File: src/rtl/datamover_bist_ctrl.sv
// rtl/datamover_bist_ctrl.sv - DataMover/BRAM BIST: write a counting pattern, read it back, check data and status.
// Runs NUM_BURSTS write/read-back pairs per start and reports an error count and pass flag.
module datamover_bist_ctrl #(
  parameter int          DATA_W          = 32,
  parameter logic [31:0] BASE_ADDR       = 32'hC000_0000,
  parameter int          WORDS_PER_BURST = 128,
  parameter int          NUM_BURSTS      = 4,
  parameter logic [3:0]  TAG             = 4'hE
) (
  input  logic                clk_in1,
  input  logic                aresetn,
  input  logic                start,
  output logic                busy,
  output logic                done,
  output logic                pass,
  output logic [15:0]         err_count,
  output logic [71:0]         s2mm_cmd_tdata,
  output logic                s2mm_cmd_tvalid,
  input  logic                s2mm_cmd_tready,
  output logic [DATA_W-1:0]   s2mm_tdata,
  output logic [DATA_W/8-1:0] s2mm_tkeep,
  output logic                s2mm_tlast,
  output logic                s2mm_tvalid,
  input  logic                s2mm_tready,
  input  logic [7:0]          s2mm_sts_tdata,
  input  logic                s2mm_sts_tvalid,
  output logic                s2mm_sts_tready,
  output logic [71:0]         mm2s_cmd_tdata,
  output logic                mm2s_cmd_tvalid,
  input  logic                mm2s_cmd_tready,
  input  logic [DATA_W-1:0]   mm2s_tdata,
  input  logic                mm2s_tlast,
  input  logic                mm2s_tvalid,
  output logic                mm2s_tready,
  input  logic [7:0]          mm2s_sts_tdata,
  input  logic                mm2s_sts_tvalid,
  output logic                mm2s_sts_tready
);

  localparam int                BEAT_W    = $clog2(WORDS_PER_BURST + 1);
  localparam logic [22:0]       BTT       = 23'(WORDS_PER_BURST * DATA_W / 8);
  localparam logic [BEAT_W-1:0] LAST_BEAT = BEAT_W'(WORDS_PER_BURST - 1);
  localparam logic [15:0]       LAST_BURST = 16'(NUM_BURSTS - 1);
  localparam logic [31:0]       WPB32     = 32'(WORDS_PER_BURST);

  typedef enum logic [2:0] {
    S_IDLE, S_WR_CMD, S_WR_DATA, S_WR_STS, S_RD_CMD, S_RD_DATA, S_RD_STS, S_FIN
  } state_t;

  state_t            state_q, state_d;
  logic [15:0]       burst_q, burst_d;
  logic [BEAT_W-1:0] beat_q, beat_d;
  logic [31:0]       addr_q, addr_d;
  logic [31:0]       word_base_q, word_base_d;
  logic [15:0]       err_q, err_d;
  logic              busy_q, busy_d, done_q, done_d, pass_q, pass_d;
  logic              wcmd_valid_q, wcmd_valid_d, wdata_valid_q, wdata_valid_d;
  logic              wsts_ready_q, wsts_ready_d;
  logic              rcmd_valid_q, rcmd_valid_d, rdata_ready_q, rdata_ready_d;
  logic              rsts_ready_q, rsts_ready_d;

  logic [31:0] pattern;
  logic [71:0] cmd_word;
  logic        rd_data_err, rd_last_err, wsts_bad, rsts_bad;
  logic        unused_sts_bits;

  function automatic logic [15:0] sat_add(input logic [15:0] a, input logic [1:0] n);
    logic [16:0] s;
    s = {1'b0, a} + {15'b0, n};
    return s[16] ? 16'hFFFF : s[15:0];
  endfunction

  // Data pattern and command word depend only on flops, so nothing from a tready reaches a tvalid or tdata.
  assign pattern     = word_base_q + 32'(beat_q);
  assign cmd_word    = {4'h0, TAG, addr_q, 1'b0, 1'b1, 6'h0, 1'b1, BTT};
  assign rd_data_err = (mm2s_tdata != DATA_W'(pattern));
  assign rd_last_err = (mm2s_tlast != (beat_q == LAST_BEAT));
  assign wsts_bad    = !s2mm_sts_tdata[7] || (s2mm_sts_tdata[3:0] != TAG);
  assign rsts_bad    = !mm2s_sts_tdata[7] || (mm2s_sts_tdata[3:0] != TAG);
  assign unused_sts_bits = ^{s2mm_sts_tdata[6:4], mm2s_sts_tdata[6:4]};

  always_comb begin
    state_d       = state_q;
    burst_d       = burst_q;
    beat_d        = beat_q;
    addr_d        = addr_q;
    word_base_d   = word_base_q;
    err_d         = err_q;
    busy_d        = busy_q;
    done_d        = 1'b0;
    pass_d        = pass_q;
    wcmd_valid_d  = wcmd_valid_q;
    wdata_valid_d = wdata_valid_q;
    wsts_ready_d  = wsts_ready_q;
    rcmd_valid_d  = rcmd_valid_q;
    rdata_ready_d = rdata_ready_q;
    rsts_ready_d  = rsts_ready_q;
    case (state_q)
      S_IDLE: begin
        if (start) begin
          err_d        = 16'h0;
          pass_d       = 1'b0;
          busy_d       = 1'b1;
          burst_d      = 16'h0;
          beat_d       = '0;
          addr_d       = BASE_ADDR;
          word_base_d  = 32'h0;
          wcmd_valid_d = 1'b1;
          state_d      = S_WR_CMD;
        end
      end
      S_WR_CMD: begin
        if (wcmd_valid_q && s2mm_cmd_tready) begin
          wcmd_valid_d  = 1'b0;
          wdata_valid_d = 1'b1;
          beat_d        = '0;
          state_d       = S_WR_DATA;
        end
      end
      S_WR_DATA: begin
        if (wdata_valid_q && s2mm_tready) begin
          if (beat_q == LAST_BEAT) begin
            wdata_valid_d = 1'b0;
            wsts_ready_d  = 1'b1;
            beat_d        = '0;
            state_d       = S_WR_STS;
          end else begin
            beat_d = beat_q + BEAT_W'(1);
          end
        end
      end
      S_WR_STS: begin
        if (wsts_ready_q && s2mm_sts_tvalid) begin
          err_d        = sat_add(err_q, {1'b0, wsts_bad});
          wsts_ready_d = 1'b0;
          rcmd_valid_d = 1'b1;
          state_d      = S_RD_CMD;
        end
      end
      S_RD_CMD: begin
        if (rcmd_valid_q && mm2s_cmd_tready) begin
          rcmd_valid_d  = 1'b0;
          rdata_ready_d = 1'b1;
          beat_d        = '0;
          state_d       = S_RD_DATA;
        end
      end
      S_RD_DATA: begin
        if (rdata_ready_q && mm2s_tvalid) begin
          err_d = sat_add(err_q, {1'b0, rd_data_err} + {1'b0, rd_last_err});
          if (beat_q == LAST_BEAT) begin
            rdata_ready_d = 1'b0;
            rsts_ready_d  = 1'b1;
            state_d       = S_RD_STS;
          end else begin
            beat_d = beat_q + BEAT_W'(1);
          end
        end
      end
      S_RD_STS: begin
        if (rsts_ready_q && mm2s_sts_tvalid) begin
          err_d        = sat_add(err_q, {1'b0, rsts_bad});
          rsts_ready_d = 1'b0;
          if (burst_q == LAST_BURST) begin
            done_d  = 1'b1;
            busy_d  = 1'b0;
            pass_d  = (err_d == 16'h0);
            state_d = S_FIN;
          end else begin
            burst_d      = burst_q + 16'd1;
            addr_d       = addr_q + {9'h0, BTT};
            word_base_d  = word_base_q + WPB32;
            wcmd_valid_d = 1'b1;
            state_d      = S_WR_CMD;
          end
        end
      end
      S_FIN:   state_d = S_IDLE;
      default: state_d = S_IDLE;
    endcase
  end

  always_ff @(posedge clk_in1 or negedge aresetn) begin
    if (!aresetn) begin
      state_q       <= S_IDLE;
      burst_q       <= 16'h0;
      beat_q        <= '0;
      addr_q        <= BASE_ADDR;
      word_base_q   <= 32'h0;
      err_q         <= 16'h0;
      busy_q        <= 1'b0;
      done_q        <= 1'b0;
      pass_q        <= 1'b0;
      wcmd_valid_q  <= 1'b0;
      wdata_valid_q <= 1'b0;
      wsts_ready_q  <= 1'b0;
      rcmd_valid_q  <= 1'b0;
      rdata_ready_q <= 1'b0;
      rsts_ready_q  <= 1'b0;
    end else begin
      state_q       <= state_d;
      burst_q       <= burst_d;
      beat_q        <= beat_d;
      addr_q        <= addr_d;
      word_base_q   <= word_base_d;
      err_q         <= err_d;
      busy_q        <= busy_d;
      done_q        <= done_d;
      pass_q        <= pass_d;
      wcmd_valid_q  <= wcmd_valid_d;
      wdata_valid_q <= wdata_valid_d;
      wsts_ready_q  <= wsts_ready_d;
      rcmd_valid_q  <= rcmd_valid_d;
      rdata_ready_q <= rdata_ready_d;
      rsts_ready_q  <= rsts_ready_d;
    end
  end

  assign busy            = busy_q;
  assign done            = done_q;
  assign pass            = pass_q;
  assign err_count       = err_q;
  assign s2mm_cmd_tdata  = cmd_word;
  assign s2mm_cmd_tvalid = wcmd_valid_q;
  assign s2mm_tdata      = DATA_W'(pattern);
  assign s2mm_tkeep      = '1;
  assign s2mm_tlast      = (beat_q == LAST_BEAT);
  assign s2mm_tvalid     = wdata_valid_q;
  assign s2mm_sts_tready = wsts_ready_q;
  assign mm2s_cmd_tdata  = cmd_word;
  assign mm2s_cmd_tvalid = rcmd_valid_q;
  assign mm2s_tready     = rdata_ready_q;
  assign mm2s_sts_tready = rsts_ready_q;

endmodule

File: config.mk
export PLATFORM = asap7
export DESIGN_NAME = datamover_bist_ctrl
export DESIGN_NICKNAME = d
export VERILOG_FILES = /design/src/rtl/datamover_bist_ctrl.sv
export SDC_FILE = /design/constraint.sdc
export NUM_CORES = 1
export LEC_CHECK = 0
export ABC_AREA = 1
export ABC_CLOCK_PERIOD_IN_PS = 495
export BUFFER_PORTS_ARGS = -buffer_cell BUFx2_ASAP7_75t_R
export CAP_MARGIN = 40
export CORE_MARGIN = 1.2
export CORE_UTILIZATION = 45
export CORNER = BC
export CTS_BUF_LIST = BUFx8_ASAP7_75t_R
export DETAILED_ROUTE_END_ITERATION = 16
export PLACE_DENSITY = 0.69
export SLEW_MARGIN = 20
export SYNTH_ARGS = -nofsm -noshare
export SYNTH_HDL_FRONTEND = slang
export SYNTH_SLANG_ARGS = --single-unit
File: constraint.sdc
# times in ps, capacitances in fF
create_clock -name clk_in1 -period 495 [get_ports clk_in1]
set_input_delay 123.75 -clock clk_in1 [delete_from_list [all_inputs] [get_ports clk_in1]]
set_output_delay 123.75 -clock clk_in1 [all_outputs]
set_load 0.5 [all_outputs]
# After elaboration in Yosys (flattened, before gate mapping)
# Cells that the tools add are included.
op_classes:
  add_sub_neg: 9
  eq_ne: 25
  mux: 70
  n_reduce_logical: 32
op_table:
  columns: ["op", "n"]
  rows:
  - ["$mux W32", 6]
  - ["$mux W16", 9]
  - ["$pmux W32 S2", 2]
  - ["$pmux W16 S4", 1]
  - ["$mux W8", 7]
  - ["$pmux W8 S5", 1]
  - ["$add A16 B1 Y17", 2]
  - ["$add A32 B10 Y32 const B", 1]
  - ["$add A32 B8 Y32", 1]
  - ["$add A32 B8 Y32 const B", 1]
  - ["$ne A32 B32 Y1", 1]
  - ["$pmux W16 S2", 1]
  - ["$mux W3", 10]
  - ["$mux W1", 24]
  - ["$ne A2 B2 Y1 const B", 12]
  - ["$pmux W3 S8", 1]
  - ["$reduce_and A4 Y1", 6]
  - ["$add A16 B2 Y17", 1]
  - ["$add A16 B1 Y16 const B", 1]
  - ["$eq A16 B2 Y1 const B", 1]
  - ["$logic_not A16 Y1", 1]
  - ["$pmux W1 S2", 7]
  - ["$eq A3 B3 Y1 const B", 4]
  - ["$reduce_bool A2 Y1", 6]
  - ["19 further kinds", 29]
word_totals:
  register_bits: 116
  input_bits: 58
  output_inout_bits: 206
  wordCells: 151

# Depth between registers and ports, before layout
# Gate-level depths: netlist (run 1).
logic_depth:
  ltp_word: 8
  ltp_mapped: 22

# Least setup slack after synthesis (run 1)
# OpenSTA, ideal clock, no wires.
synth_timing:
  path_kind: "register -> register"
  start: "register word_base_q[8]"
  end: "register err_q[5] (netlist: err_count[5])"
  arrival_time_ps: 426.7
  required_time_ps: 480.0
  path_slack_ps: 53.4
  stages_incl_launch_ff: 19
  n_path_buf: 0
  synth_period_minus_slack_ps: 441.6
  cell_sequence: "DFFASRHQNx1 > NOR2x1 > NAND3x2 > NOR2x2 > NAND2x1 > XOR2x2 > XNOR2x2 > NAND2x1 > NOR2x1 > NAND3x1 > NOR3x1 > FAx1 > NAND2x1 > NOR2x1 > AND3x1 > AND3x1 > NOR2x1 > OA211x2 > AOI21x1"
synth_between:
  elab_chain_len: 7
synth_lines:
  columns: ["element", "line", "rtl"]
  rows:
  - ["start, declared", "54", "logic [31:0] word_base_q, word_base_d;"]
  - ["start signal, assigned", "205", "word_base_q <= word_base_d;"]
  - ["$add A32 B8 Y32", "74", "assign pattern = word_base_q + 32'(beat_q);"]
  - ["net s2mm_tdata[17]", "20", "output logic [DATA_W-1:0] s2mm_tdata,"]
  - ["$ne A32 B32 Y1", "76", "assign rd_data_err = (mm2s_tdata != DATA_W'(pattern));"]
  - ["$add A1 B1 Y2", "150", "err_d = sat_add(err_q, {1'b0, rd_data_err} + {1'b0, rd_last_err});"]
  - ["$add A16 B2 Y17", "69", "s = {1'b0, a} + {15'b0, n};"]
  - ["$mux W16", "70", "return s[16] ? 16'hFFFF : s[15:0];"]
  - ["$mux W16", "149", "if (rdata_ready_q && mm2s_tvalid) begin"]
  - ["$pmux W16 S4", "98", "case (state_q)"]
  - ["end signal, assigned", "206", "err_q <= err_d;"]
  - ["end, declared", "55", "logic [15:0] err_q, err_d;"]
# The timed path passes the listed nets, and every way through them passes these cells. The select of a mux whose other input is x is not followed.
# A chain may end at the register's enable or synchronous reset.

# Final worst setup path (run 1)
layout_timing:
  start: "register word_base_q[7]"
  end: "register err_q[5] (netlist: err_count[5])"
layout_between:
  elab_chain_len: 7
layout_lines:
  columns: ["element", "line"]
  rows:
  - ["$add A32 B8 Y32", "74"]
  - ["$ne A32 B32 Y1", "76"]
  - ["$add A1 B1 Y2", "150"]
  - ["$add A16 B2 Y17", "69"]
  - ["$mux W16", "70"]
  - ["$mux W16", "149"]
  - ["$pmux W16 S4", "98"]
# No other way between the ends. The select of a mux whose other input is x is not followed.

==> results.md, run 1 <==
* Clock buffer depth at 2
* Crit Path Max Fanout at 8
* Post-cts hold buffer count at 0
* Clock Latency Late Sink at 44 ps
* Most used DFF post-synth: DFFASRHQNx1
* Final Net Count at 1437
* Skew final at 3.90 ps
* Status: finished, final reports clean
* Cell taking the most area after synthesis: DFFASRHQNx1
* CTS tree: built
* Rel. slew slack at 51.7%
* DP HPWL at 2450 microns
* DR WL/cell at 2.03 microns
* Post-CTS sizing at 0
* Detail Route M3 WL at 1460 microns
* Final Hold Viols at 0
* Crit-path cells: NOR2x2, NAND3x2, NOR2x2, NAND2x1, XOR2x2, XNOR2x2, NAND2x1, NOR2x1, NAND3x1, NOR3x1, FAx1, NAND2x1, NOR2x1, AND3x1, AND3x1, NOR2x1, OA211x2, AOI21x1
* Reg area at 37.9 sq um
* Layout cell share with drive strength beyond 1 at 27.0%
* Final GP Congestion at 0.567
* Max Slew Vio Count at 0
* Fmax at 2160 MHz
* Worst endpoint data arrival time at 493 ps
* Clock sinks at 100
* Final period util at 93.7%
* Post-Syn Area per Cell at 0.117 sq um
* Final number of setup-violating endpoints at 0
* # IOs at 264
* Synthesized cell area at 135 sq um
* Async SR Flop Fraction at 100%
* Core Rows at 63
* Min cycle time layout at 464 ps
* Yosys warning total at 1
* Post-DP Area at 148 sq um
* Chip height at 19.8 microns
* Seq cells post-synth at 100
* Post-synth top area share at 28.0%
* Vias post-DR at 10110
* CP Class: flip-flop to flip-flop
* Fin worst setup slack at 31.1 ps
* M4 Routed Length at 308 microns
* 1st-iter DRT viols at 139
* RSZ-0062 raised after global routing: no
* Grt ovf at 0
* Via count of the first global-routing pass at 9266
* Antenna Nets Post-Route at 0
* Syn Inst Count at 1159
* H-tree levels at 3
* Die width at 19.8 microns
* Slowest Stage Delay on Critical Path at 70 ps
* Hold WS at 38.4 ps
* Type of element capturing the critical path: flip-flop
* Worst path slowest cell: DFFASRHQNx1
* Setup tns final at 0 ps
* CORE AREA at 294 sq um
* Worst slack at placement at 37.0 ps
* PortBufs at 155
* Drt first pass iters at 4
* Fillcell total at 1690
* Peak VDD IR at 4190 uV
* Pwr dens at 10000 nW/um^2
* Dominant cell by count in the synthesized netlist: INVx1
* Cell Int Power at 0.000787 W
* Post-synthesis cell type count at 48
* CTS Buf Count at 9
* Gr usage total at 9.17%
* Leak pwr at 80.2 nW
* CTS root buffer: BUFx8
* Inserted Diodes at 0
* NetSw at 0.000728 W
* Worst path top cell family by delay: simple AND/OR/NAND/NOR gates
* WL M2 at 1090 microns
* Die ar. at 390 sq um
* Clock Power Share at 14.7%
* Register area share after synthesis at 28.0%
* Post-CTS Setup Bufs at 0
* Reg power frac at 25.1%
* Post-route cell area at 151 sq um
* Critical path required time at 524 ps
* Switching share of power at 48.1%
* Worst Hold Class: flip-flop to flip-flop
* DRC at 0
* Worst path buffer plus inverter count at 0
* Worst Tran Pin Value at 155 ps
* Area of the multi-input gates at 77.7 sq um
* Reg clk slew, reported paths at 15 ps
* Initial Util at 46.1%
* First-pass GRT wire length at 4650 microns
* Synth cell count leaders: INVx1 (163), BUFx2 (144), NOR2x1 (106)
* Ranking of synthesized cells by area: DFFASRHQNx1 (28%), BUFx2 (7.7%), NOR2x1 (6.8%)
* Total wire length at 3060 microns
* Pwr Total at 0.00152 W
* Max_cap viols at 0
* CP Launch Type: flip-flop
* Via/cell ratio at 6.70
* Largest net degree at the start of global routing at 44
* Area Overhead vs Synth at 11.5%
* Combinational share of power at 60.2%
## path summary, 6_finish.rpt
| path | startpoint | to | slack (ps) | cells past startpoint |
|---|---|---|---|---|
| min in group asynchronous | aresetn | addr_q[16] | 105 | 1 |
| worst min-delay path | mm2s_tready | mm2s_tready | 38 | 1 |
| worst max-delay path | word_base_q[7] | err_count[5] | 31 | 18 |
| worst max register to register | word_base_q[7] | err_count[5] | 31 | 18 |
| worst min register to register | mm2s_tready | mm2s_tready | 38 | 1 |
| max in group asynchronous | aresetn | word_base_q[14] | 305 | 2 |
## logic make-up after synthesis
logic type / after synthesis / synth area share, %
flops: 100 / 28.0
simple gates: 443 / 32.8
other cells: 2 / 0.0646
buf+inv: 333 / 14.6
xor+xnor: 58 / 6.90
compound gates: 222 / 17.5
fa+ha+maj: 1 / 0.151
## flip-flops by register name, indices dropped and copies added (netlist names)
signal / cells
s2mm_tvalid: 1
burst_q: 16
done: 1
s2mm_cmd_tvalid: 1
mm2s_tready: 1
beat_q: 8
word_base_q: 25
addr_q: 23
err_count: 16
pass: 1
s2mm_sts_tready: 1
mm2s_sts_tready: 1
mm2s_cmd_tvalid: 1
busy: 1
state_q: 3
## worst register-to-register path, stage by stage (launching register included)
cell and delay (ps):
DFFASRHQNx1 70, NOR2x2 26, NAND3x2 25, NOR2x2 21, NAND2x1 17, XOR2x2 28
XNOR2x2 25, NAND2x1 10, NOR2x1 9, NAND3x1 17, NOR3x1 21, FAx1 34
NAND2x1 18, NOR2x1 14, AND3x1 23, AND3x1 20, NOR2x1 24, OA211x2 40
AOI21x1 9
## final cells by class
| type | count | area share (%) |
|---|---|---|
| inverters | 176 | 5.28 |
| tie cells | 202 | 5.85 |
| clock inverters | 6 | 0.695 |
| well taps | 126 | 2.43 |
| clock buffers | 10 | 1.16 |
| multi-input cells | 724 | 51.4 |
| flip-flops and latches | 100 | 25.1 |
| repair buffers | 165 | 8.10 |
## power groups by stage
| stage | Sequential, W | Clock (W) | Combinational [W] |
|---|---|---|---|
| after floorplan | 0.000343 | 0 | 0.000854 |
| after global routing | 0.000386 | 0.000234 | 0.000956 |
| final | 0.000381 | 0.000223 | 0.000912 |
| after global placement | 0.000385 | 0 | 0.000906 |
| after detailed placement | 0.000386 | 0 | 0.000911 |
| after CTS | 0.000381 | 0.000226 | 0.000913 |
## metal layers
metal | vias up | global-route usage [%] | part of all wire (%)
M1 | 3844 | - | -
M2 | 5400 | 20.5 | 36
M3 | 677 | 18.9 | 48
M4 | 187 | 1.88 | 10
M5 | 2 | 3.50 | 6.4
M6 | 0 | 0 | 0
M7 | - | 0 | 0
## per-stage QoR
stage	cells	util, %
after global routing	1509	51.4
after global placement	1493	50.4
final	1509	51.4
after floorplan	1359	-
after CTS	1509	51.4
after detailed placement	1493	50.4
## layout by cell type, fill, tap and decap left out, types with 2 or more instances in the layout
| cell | n |
|---|---|
| INVx2 | 7 |
| INVx1 | 163 |
| INVx3 | 7 |
| AND2x2 | 55 |
| AO21x1 | 85 |
| AND4x1 | 10 |
| BUFx2 | 155 |
| NOR2x1 | 106 |
| OR4x1 | 12 |
| OAI22x1 | 2 |
| AO32x1 | 22 |
| BUFx8 | 10 |
| NAND2x2 | 9 |
| BUFx3 | 9 |
| OAI21x1 | 38 |
| AOI22x1 | 10 |
| OR2x2 | 7 |
| AOI211x1 | 2 |
| AOI221x1 | 2 |
| NAND2x1 | 101 |
| NOR2x2 | 10 |
| AND3x1 | 76 |
| TIELOx1 | 86 |
| AND4x2 | 2 |
| DFFASRHQNx1 | 100 |
| OR3x1 | 4 |
| AOI21x1 | 27 |
| XOR2x2 | 49 |
| TIEHIx1 | 116 |
| OA21x2 | 26 |
| OA211x2 | 6 |
| XNOR2x2 | 6 |
| XOR2x1 | 2 |
| NAND3x2 | 4 |
| INVx5 | 3 |
| NAND3x1 | 24 |
| NOR3x1 | 15 |
| AND3x2 | 2 |
Power figures use the tool's default switching activity.
==> run 2: changes to the inputs <==
- CORE_UTILIZATION: 45 -> 56
- PLACE_DENSITY: 0.69 -> 0.83
==> run 2 against run 1 <==
Via count rose by 1.8%. Critical path depth did not move. Fmax increased by 0.44%. Register-to-register slack improved by 2 ps. Global-route usage is 1.8 points higher. Critical endpoint unchanged.
==> results.md, run 2 (same netlist as run 1, synthesis figures left out) <==
* Vias post-DR at 10291 (+1.8%)
* Drt first pass iters at 4 (unchanged)
* Via count of the first global-routing pass at 9676 (+4.4%)
* Status: finished, final reports clean
* Worst path slowest cell: DFFASRHQNx1
* Final GP Congestion at 0.588 (+3.8%)
* Type of element capturing the critical path: flip-flop
* DR WL/cell at 1.99 microns (-1.9%)
* Die width at 18.0 microns (-9.1%)
* Clock sinks at 100 (unchanged)
* Initial Util at 56.8% (+11 points)
* Fmax at 2170 MHz (+0.44%)
* Largest net degree at the start of global routing at 39 (-11%)
* Worst path top cell family by delay: simple AND/OR/NAND/NOR gates
* Min cycle time layout at 462 ps (-2.05 ps)
* RSZ-0062 raised after global routing: no
* Core Rows at 57 (-9.5%)
* Total wire length at 2980 microns (-2.6%)
* Peak VDD IR at 3980 uV (-4.8%)
* Fillcell total at 1292 (-24%)
* Area of the multi-input gates at 77.7 sq um (unchanged)
* Worst Hold Class: flip-flop to flip-flop
* Worst path buffer plus inverter count at 0 (unchanged)
* CP Launch Type: flip-flop
* Most common cell after layout, fill and taps aside: INVx1
* First-pass GRT wire length at 4680 microns (+0.52%)
* # IOs at 264 (unchanged)
* Most frequent cells in the layout: INVx1 (163), BUFx2 (155), TIEHIx1 (116)
* Pwr Total at 0.00151 W (-0.45%)
* Max_cap viols at 0 (unchanged)
* Grt ovf at 0 (unchanged)
* CORE AREA at 239 sq um (-19%)
* H-tree levels at 3 (unchanged)
* Gr usage total at 11.0% (+1.8 points)
* Max Slew Vio Count at 0 (unchanged)
* Reg clk slew, reported paths at 16 ps (about the same)
* Slowest Stage Delay on Critical Path at 58 ps (-12 ps)
* Final Hold Viols at 0 (unchanged)
* Final period util at 93.3% (-0.41 points)
* Crit Path Max Fanout at 7 (-1)
* Post-CTS sizing at 0 (unchanged)
* CP Class: flip-flop to flip-flop
* 1st-iter DRT viols at 188 (+35%)
* Critical path required time at 524 ps (about the same)
* DP HPWL at 2380 microns (-2.8%)
* CTS Buf Count at 9 (unchanged)
* CTS root buffer: BUFx8
* PortBufs at 155 (unchanged)
* Crit-path cells: NOR2x1, NAND3x2, NOR2x2, NAND2x1, XOR2x2, XNOR2x2, NAND2x1, NOR2x1, NAND3x1, NOR3x1, FAx1, NAND2x1, NOR2x1, AND3x1, AND3x1, NOR2x1, OA211x2, AOI21x1
* Post-CTS Setup Bufs at 0 (unchanged)
* Die ar. at 322 sq um (-17%)
* Clock buffer depth at 2 (unchanged)
* Leak pwr at 80.1 nW (-0.15%)
* Top Registers: word_base_q (25), addr_q (23)
* Post-cts hold buffer count at 0 (unchanged)
* Pwr dens at 10000 nW/um^2 (-0.11%)
* Area Overhead vs Synth at 11.1%
* DRC at 0 (unchanged)
* CP most frequent cell: NOR2x1
* Clock Latency Late Sink at 44 ps (about the same)
* Layout cell share with drive strength beyond 1 at 27.0% (unchanged)
* CTS tree: built
* Top reg by flops: word_base_q
* Max reg flops at 25 (unchanged)
* Worst endpoint data arrival time at 491 ps (-2 ps)
* Setup tns final at 0 ps (unchanged)
* Skew final at 3.32 ps (-0.580 ps)
* Inserted Diodes at 0 (unchanged)
* Reg area at 37.9 sq um (unchanged)
* Antenna Nets Post-Route at 0 (unchanged)
* Final number of setup-violating endpoints at 0 (unchanged)
* Worst Tran Pin Value at 143 ps (-11.9 ps)
* Final Net Count at 1437 (unchanged)
* Rel. slew slack at 55.4% (+3.7 points)
* Via/cell ratio at 6.87 (+2.6%)
* Chip height at 18.0 microns (-9.1%)
## run 2: through the flow
stage | hold WS [ps] | instances | instance area (sq um) | setup slack, ps | utilization [%]
floorplan | 36.9 | 1359 | 144 | 53.4 | -
global placement | 38.6 | 1481 | 148 | 45.8 | 62.0
detailed placement | 38.1 | 1481 | 148 | 42.8 | 62.0
CTS | 38.9 | 1497 | 151 | 40.4 | 63.1
global route | 40.7 | 1497 | 151 | 25.2 | 63.1
finish | 39.0 | 1497 | 151 | 33.2 | 63.1
## run 2: worst register-to-register path, stage delays in order (launching register included)
cell	delay, ps
DFFASRHQNx1	58
NOR2x1	25
NAND3x2	30
NOR2x2	21
NAND2x1	18
XOR2x2	29
XNOR2x2	26
NAND2x1	10
NOR2x1	9
NAND3x1	17
NOR3x1	20
FAx1	32
NAND2x1	18
NOR2x1	15
AND3x1	23
AND3x1	20
NOR2x1	25
OA211x2	42
AOI21x1	9
## run 2: final cells by class
cell class                 count  share of cell area [%]
timing repair buffer         165                    8.09
sequential                   100                    25.2
clock buffer                   9                    1.05
tap                          114                    2.21
inverter                     176                    5.30
clock inverter                 7                   0.746
tie                          202                    5.87
multi-input combinational    724                    51.6
## run 2: final timing paths
kind                                startpoint      endpoint  slack, ps  cells after the start
min in group asynchronous              aresetn     beat_q[2]         98                      1
worst min-delay path               mm2s_tready   mm2s_tready         39                      1
worst max register to register  word_base_q[8]  err_count[5]         33                     18
worst max-delay path            word_base_q[8]  err_count[5]         33                     18
worst min register to register     mm2s_tready   mm2s_tready         39                      1
max in group asynchronous              aresetn    burst_q[6]        300                      2
## run 2: power by group
group / internal, W / leakage (nW) / switching [W]
clock: 0.0000937 / 1.92 / 0.000121
combinational: 0.000394 / 67.7 / 0.000521
sequential: 0.000293 / 10.5 / 0.0000869
total: 0.000780 / 80.1 / 0.000729
## run 2: layer usage
metal / GRT usage [%] / up-vias / wire, microns
M6: 0 / 0 / 0
M1: - / 3847 / -
M5: 3.58 / 0 / 169
M4: 2.58 / 184 / 321
M7: 0 / - / 0
M2: 23.7 / 5459 / 987
M3: 23.6 / 801 / 1500
==> run 3: changes to the inputs <==
- BUFFER_PORTS_ARGS: -buffer_cell BUFx2_ASAP7_75t_R -> -buffer_cell BUFx3_ASAP7_75t_R
==> run 3 against run 2 <==
Sequential power about the same. Worst setup slack improved by 1.1 ps. Via count about the same. Count of clock-buffer cells in the layout unchanged. Critical path depth did not move. Total power increased by 3.5%. Clock skew grew 0.95 ps. Global-route usage up 0.062 points. Routed wire length is 0.54% higher. Design area is 2.4% higher. Non-clock buffer count unchanged. Critical path type unchanged. Largest cell class unchanged.
==> results.md, run 3 (same netlist as run 1, synthesis figures left out) <==
* Final core occ at 64.6% (+1.5 points)
* RSZ-0062 raised after global routing: no
* Clock sinks at 100 (unchanged)
* Core Rows at 57 (unchanged)
* Via/cell ratio at 6.87 (about the same)
* Final Hold Viols at 0 (unchanged)
* First-pass GRT wire length at 4720 microns (+0.88%)
* # IOs at 264 (unchanged)
* Worst path buffer plus inverter count at 0 (unchanged)
* Layout cell share with drive strength beyond 1 at 27.0% (unchanged)
* Leak pwr at 84.9 nW (+6.0%)
* Via count of the first global-routing pass at 9651 (-0.26%)
* Largest net degree at the start of global routing at 45 (+15%)
* Worst Tran Pin Value at 118 ps (-24.8 ps)
* Reg clk slew, reported paths at 18 ps (+2 ps)
* CP most frequent cell: NOR2x1
* Chip height at 18.0 microns (unchanged)
* Post-DP Area at 150 sq um (+1.5%)
* Post-CTS sizing at 0 (unchanged)
* Type of element capturing the critical path: flip-flop
* Grt ovf at 0 (unchanged)
* Slowest Stage Delay on Critical Path at 59 ps (about the same)
* Min cycle time layout at 461 ps (-1.15 ps)
* Crit Path Max Fanout at 7 (unchanged)
* Max Slew Vio Count at 0 (unchanged)
* Peak VDD IR at 4710 uV (+18%)
* Total wire length at 2990 microns (+0.54%)
* Area Overhead vs Synth at 13.8%
* Inserted Diodes at 0 (unchanged)
* Top reg by flops: word_base_q
* Max_cap viols at 0 (unchanged)
* DP HPWL at 2410 microns (+1.2%)
* Clock Latency Late Sink at 45 ps (about the same)
* GRT Max-Usage Layer: M2
* Rel. slew slack at 63.2% (+7.8 points)
* Fillcell total at 1295 (+0.23%)
* Max reg flops at 25 (unchanged)
* Vias post-DR at 10281 (-0.097%)
* CTS tree: built
* CORE AREA at 239 sq um (unchanged)
* Dpl cells at 1481 (unchanged)
* Top Registers: word_base_q (25), addr_q (23)
* Final number of setup-violating endpoints at 0 (unchanged)
* Pwr dens at 10100 nW/um^2 (+1.1%)
* Post-cts hold buffer count at 0 (unchanged)
* Layout Cells excl Fill at 1497 (unchanged)
* Most frequent cells in the layout: BUFx3 (165), INVx1 (163), TIEHIx1 (116)
* Fmax at 2170 MHz (+0.25%)
* Drt first pass iters at 4 (unchanged)
* Most common cell after layout, fill and taps aside: BUFx3
* Final GP Congestion at 0.597 (+1.4%)
* Post-route cell area at 154 sq um (+2.4%)
* Setup tns final at 0 ps (unchanged)
* Gr usage total at 11.1% (+0.062 points)
* Grt M4 use at 2.60% (+0.024 points)
* Die width at 18.0 microns (unchanged)
* Clock buffer depth at 2 (unchanged)
* Final period util at 93.1% (-0.23 points)
* Worst Hold Class: flip-flop to flip-flop
* Die ar. at 322 sq um (unchanged)
* Critical path required time at 526 ps (+2 ps)
* Worst path top cell family by delay: simple AND/OR/NAND/NOR gates
* GR Layer Usage M2 at 23.9% (+0.17 points)
* Post-CTS Setup Bufs at 0 (unchanged)
* Worst path slowest cell: DFFASRHQNx1
* PortBufs at 155 (unchanged)
* Status: finished, final reports clean
* CP Class: flip-flop to flip-flop
* CTS root buffer: BUFx8
* Worst slack at placement at 44.8 ps (+2.08 ps)
* M3 Usage GRT at 23.6% (+0.028 points)
* CP Launch Type: flip-flop
* DR WL/cell at 2.00 microns (+0.54%)
* Final Net Count at 1437 (unchanged)
* Crit-path cells: NOR2x1, NAND3x2, NOR2x2, NAND2x1, XOR2x2, XNOR2x2, NAND2x1, NOR2x1, NAND3x1, NOR3x1, FAx1, NAND2x1, NOR2x1, AND3x1, AND3x1, NOR2x1, OA211x2, AOI21x1
* H-tree levels at 3 (unchanged)
* Antenna Nets Post-Route at 0 (unchanged)
* Initial Util at 56.8% (unchanged)
* 1st-iter DRT viols at 223 (+19%)
* CTS Buf Count at 9 (unchanged)
* DRC at 0 (unchanged)
* Fin worst setup slack at 34.3 ps (+1.15 ps)
* Worst endpoint data arrival time at 491 ps (about the same)
* Skew final at 4.27 ps (+0.947 ps)
[run 3: through the flow]
| step | hold WS [ps] | total power [W] |
|---|---|---|
| after floorplan | 36.9 | 0.00120 |
| after global placement | 38.6 | 0.00131 |
| after detailed placement | 38.7 | 0.00132 |
| after CTS | 38.8 | 0.00156 |
| after global routing | 39.9 | 0.00162 |
| final | 38.8 | 0.00156 |
[run 3: final timing paths]
check                               start            end  slack [ps]  cells past startpoint
max in group asynchronous         aresetn     addr_q[12]         316                      2
setup reg to reg           word_base_q[8]  err_count[12]          34                     18
hold reg to reg               s2mm_tvalid    s2mm_tvalid          39                      1
min in group asynchronous         aresetn      beat_q[3]          91                      1
hold / removal                s2mm_tvalid    s2mm_tvalid          39                      1
setup / recovery           word_base_q[8]  err_count[12]          34                     18
[run 3: worst register-to-register path, stage delays in order, from the launching register on]
cell and delay [ps]:
DFFASRHQNx1 59, NOR2x1 26, NAND3x2 30, NOR2x2 21
NAND2x1 17, XOR2x2 29, XNOR2x2 26, NAND2x1 10
NOR2x1 10, NAND3x1 17, NOR3x1 20, FAx1 31
NAND2x1 18, NOR2x1 14, AND3x1 23, AND3x1 20
NOR2x1 25, OA211x2 43, AOI21x1 10
[run 3: layout make-up]
| type | count | area (sq um) | share of cell area [%] |
|---|---|---|---|
| repair buffers | 165 | 14.4 | 9.37 |
| clock buffers | 9 | 1.57 | 1.02 |
| flip-flops and latches | 100 | 37.9 | 24.6 |
| multi-input cells | 724 | 77.7 | 50.4 |
| well taps | 114 | 3.32 | 2.16 |
| clock inverters | 7 | 2.42 | 1.57 |
| tie cells | 202 | 8.84 | 5.73 |
| inverters | 176 | 7.98 | 5.17 |
[run 3: metal layers]
| metal | wire length (microns) | vias to the layer above |
|---|---|---|
| M1 | - | 3846 |
| M2 | 968 | 5446 |
| M3 | 1520 | 797 |
| M4 | 339 | 192 |
| M5 | 161 | 0 |
| M6 | 0 | 0 |
| M7 | 0 | - |
[run 3: where the power goes]
part	internal (W)	switching, W
clock network	0.000102	0.000141
logic	0.000415	0.000525
registers	0.000292	0.0000860
total	0.000809	0.000753
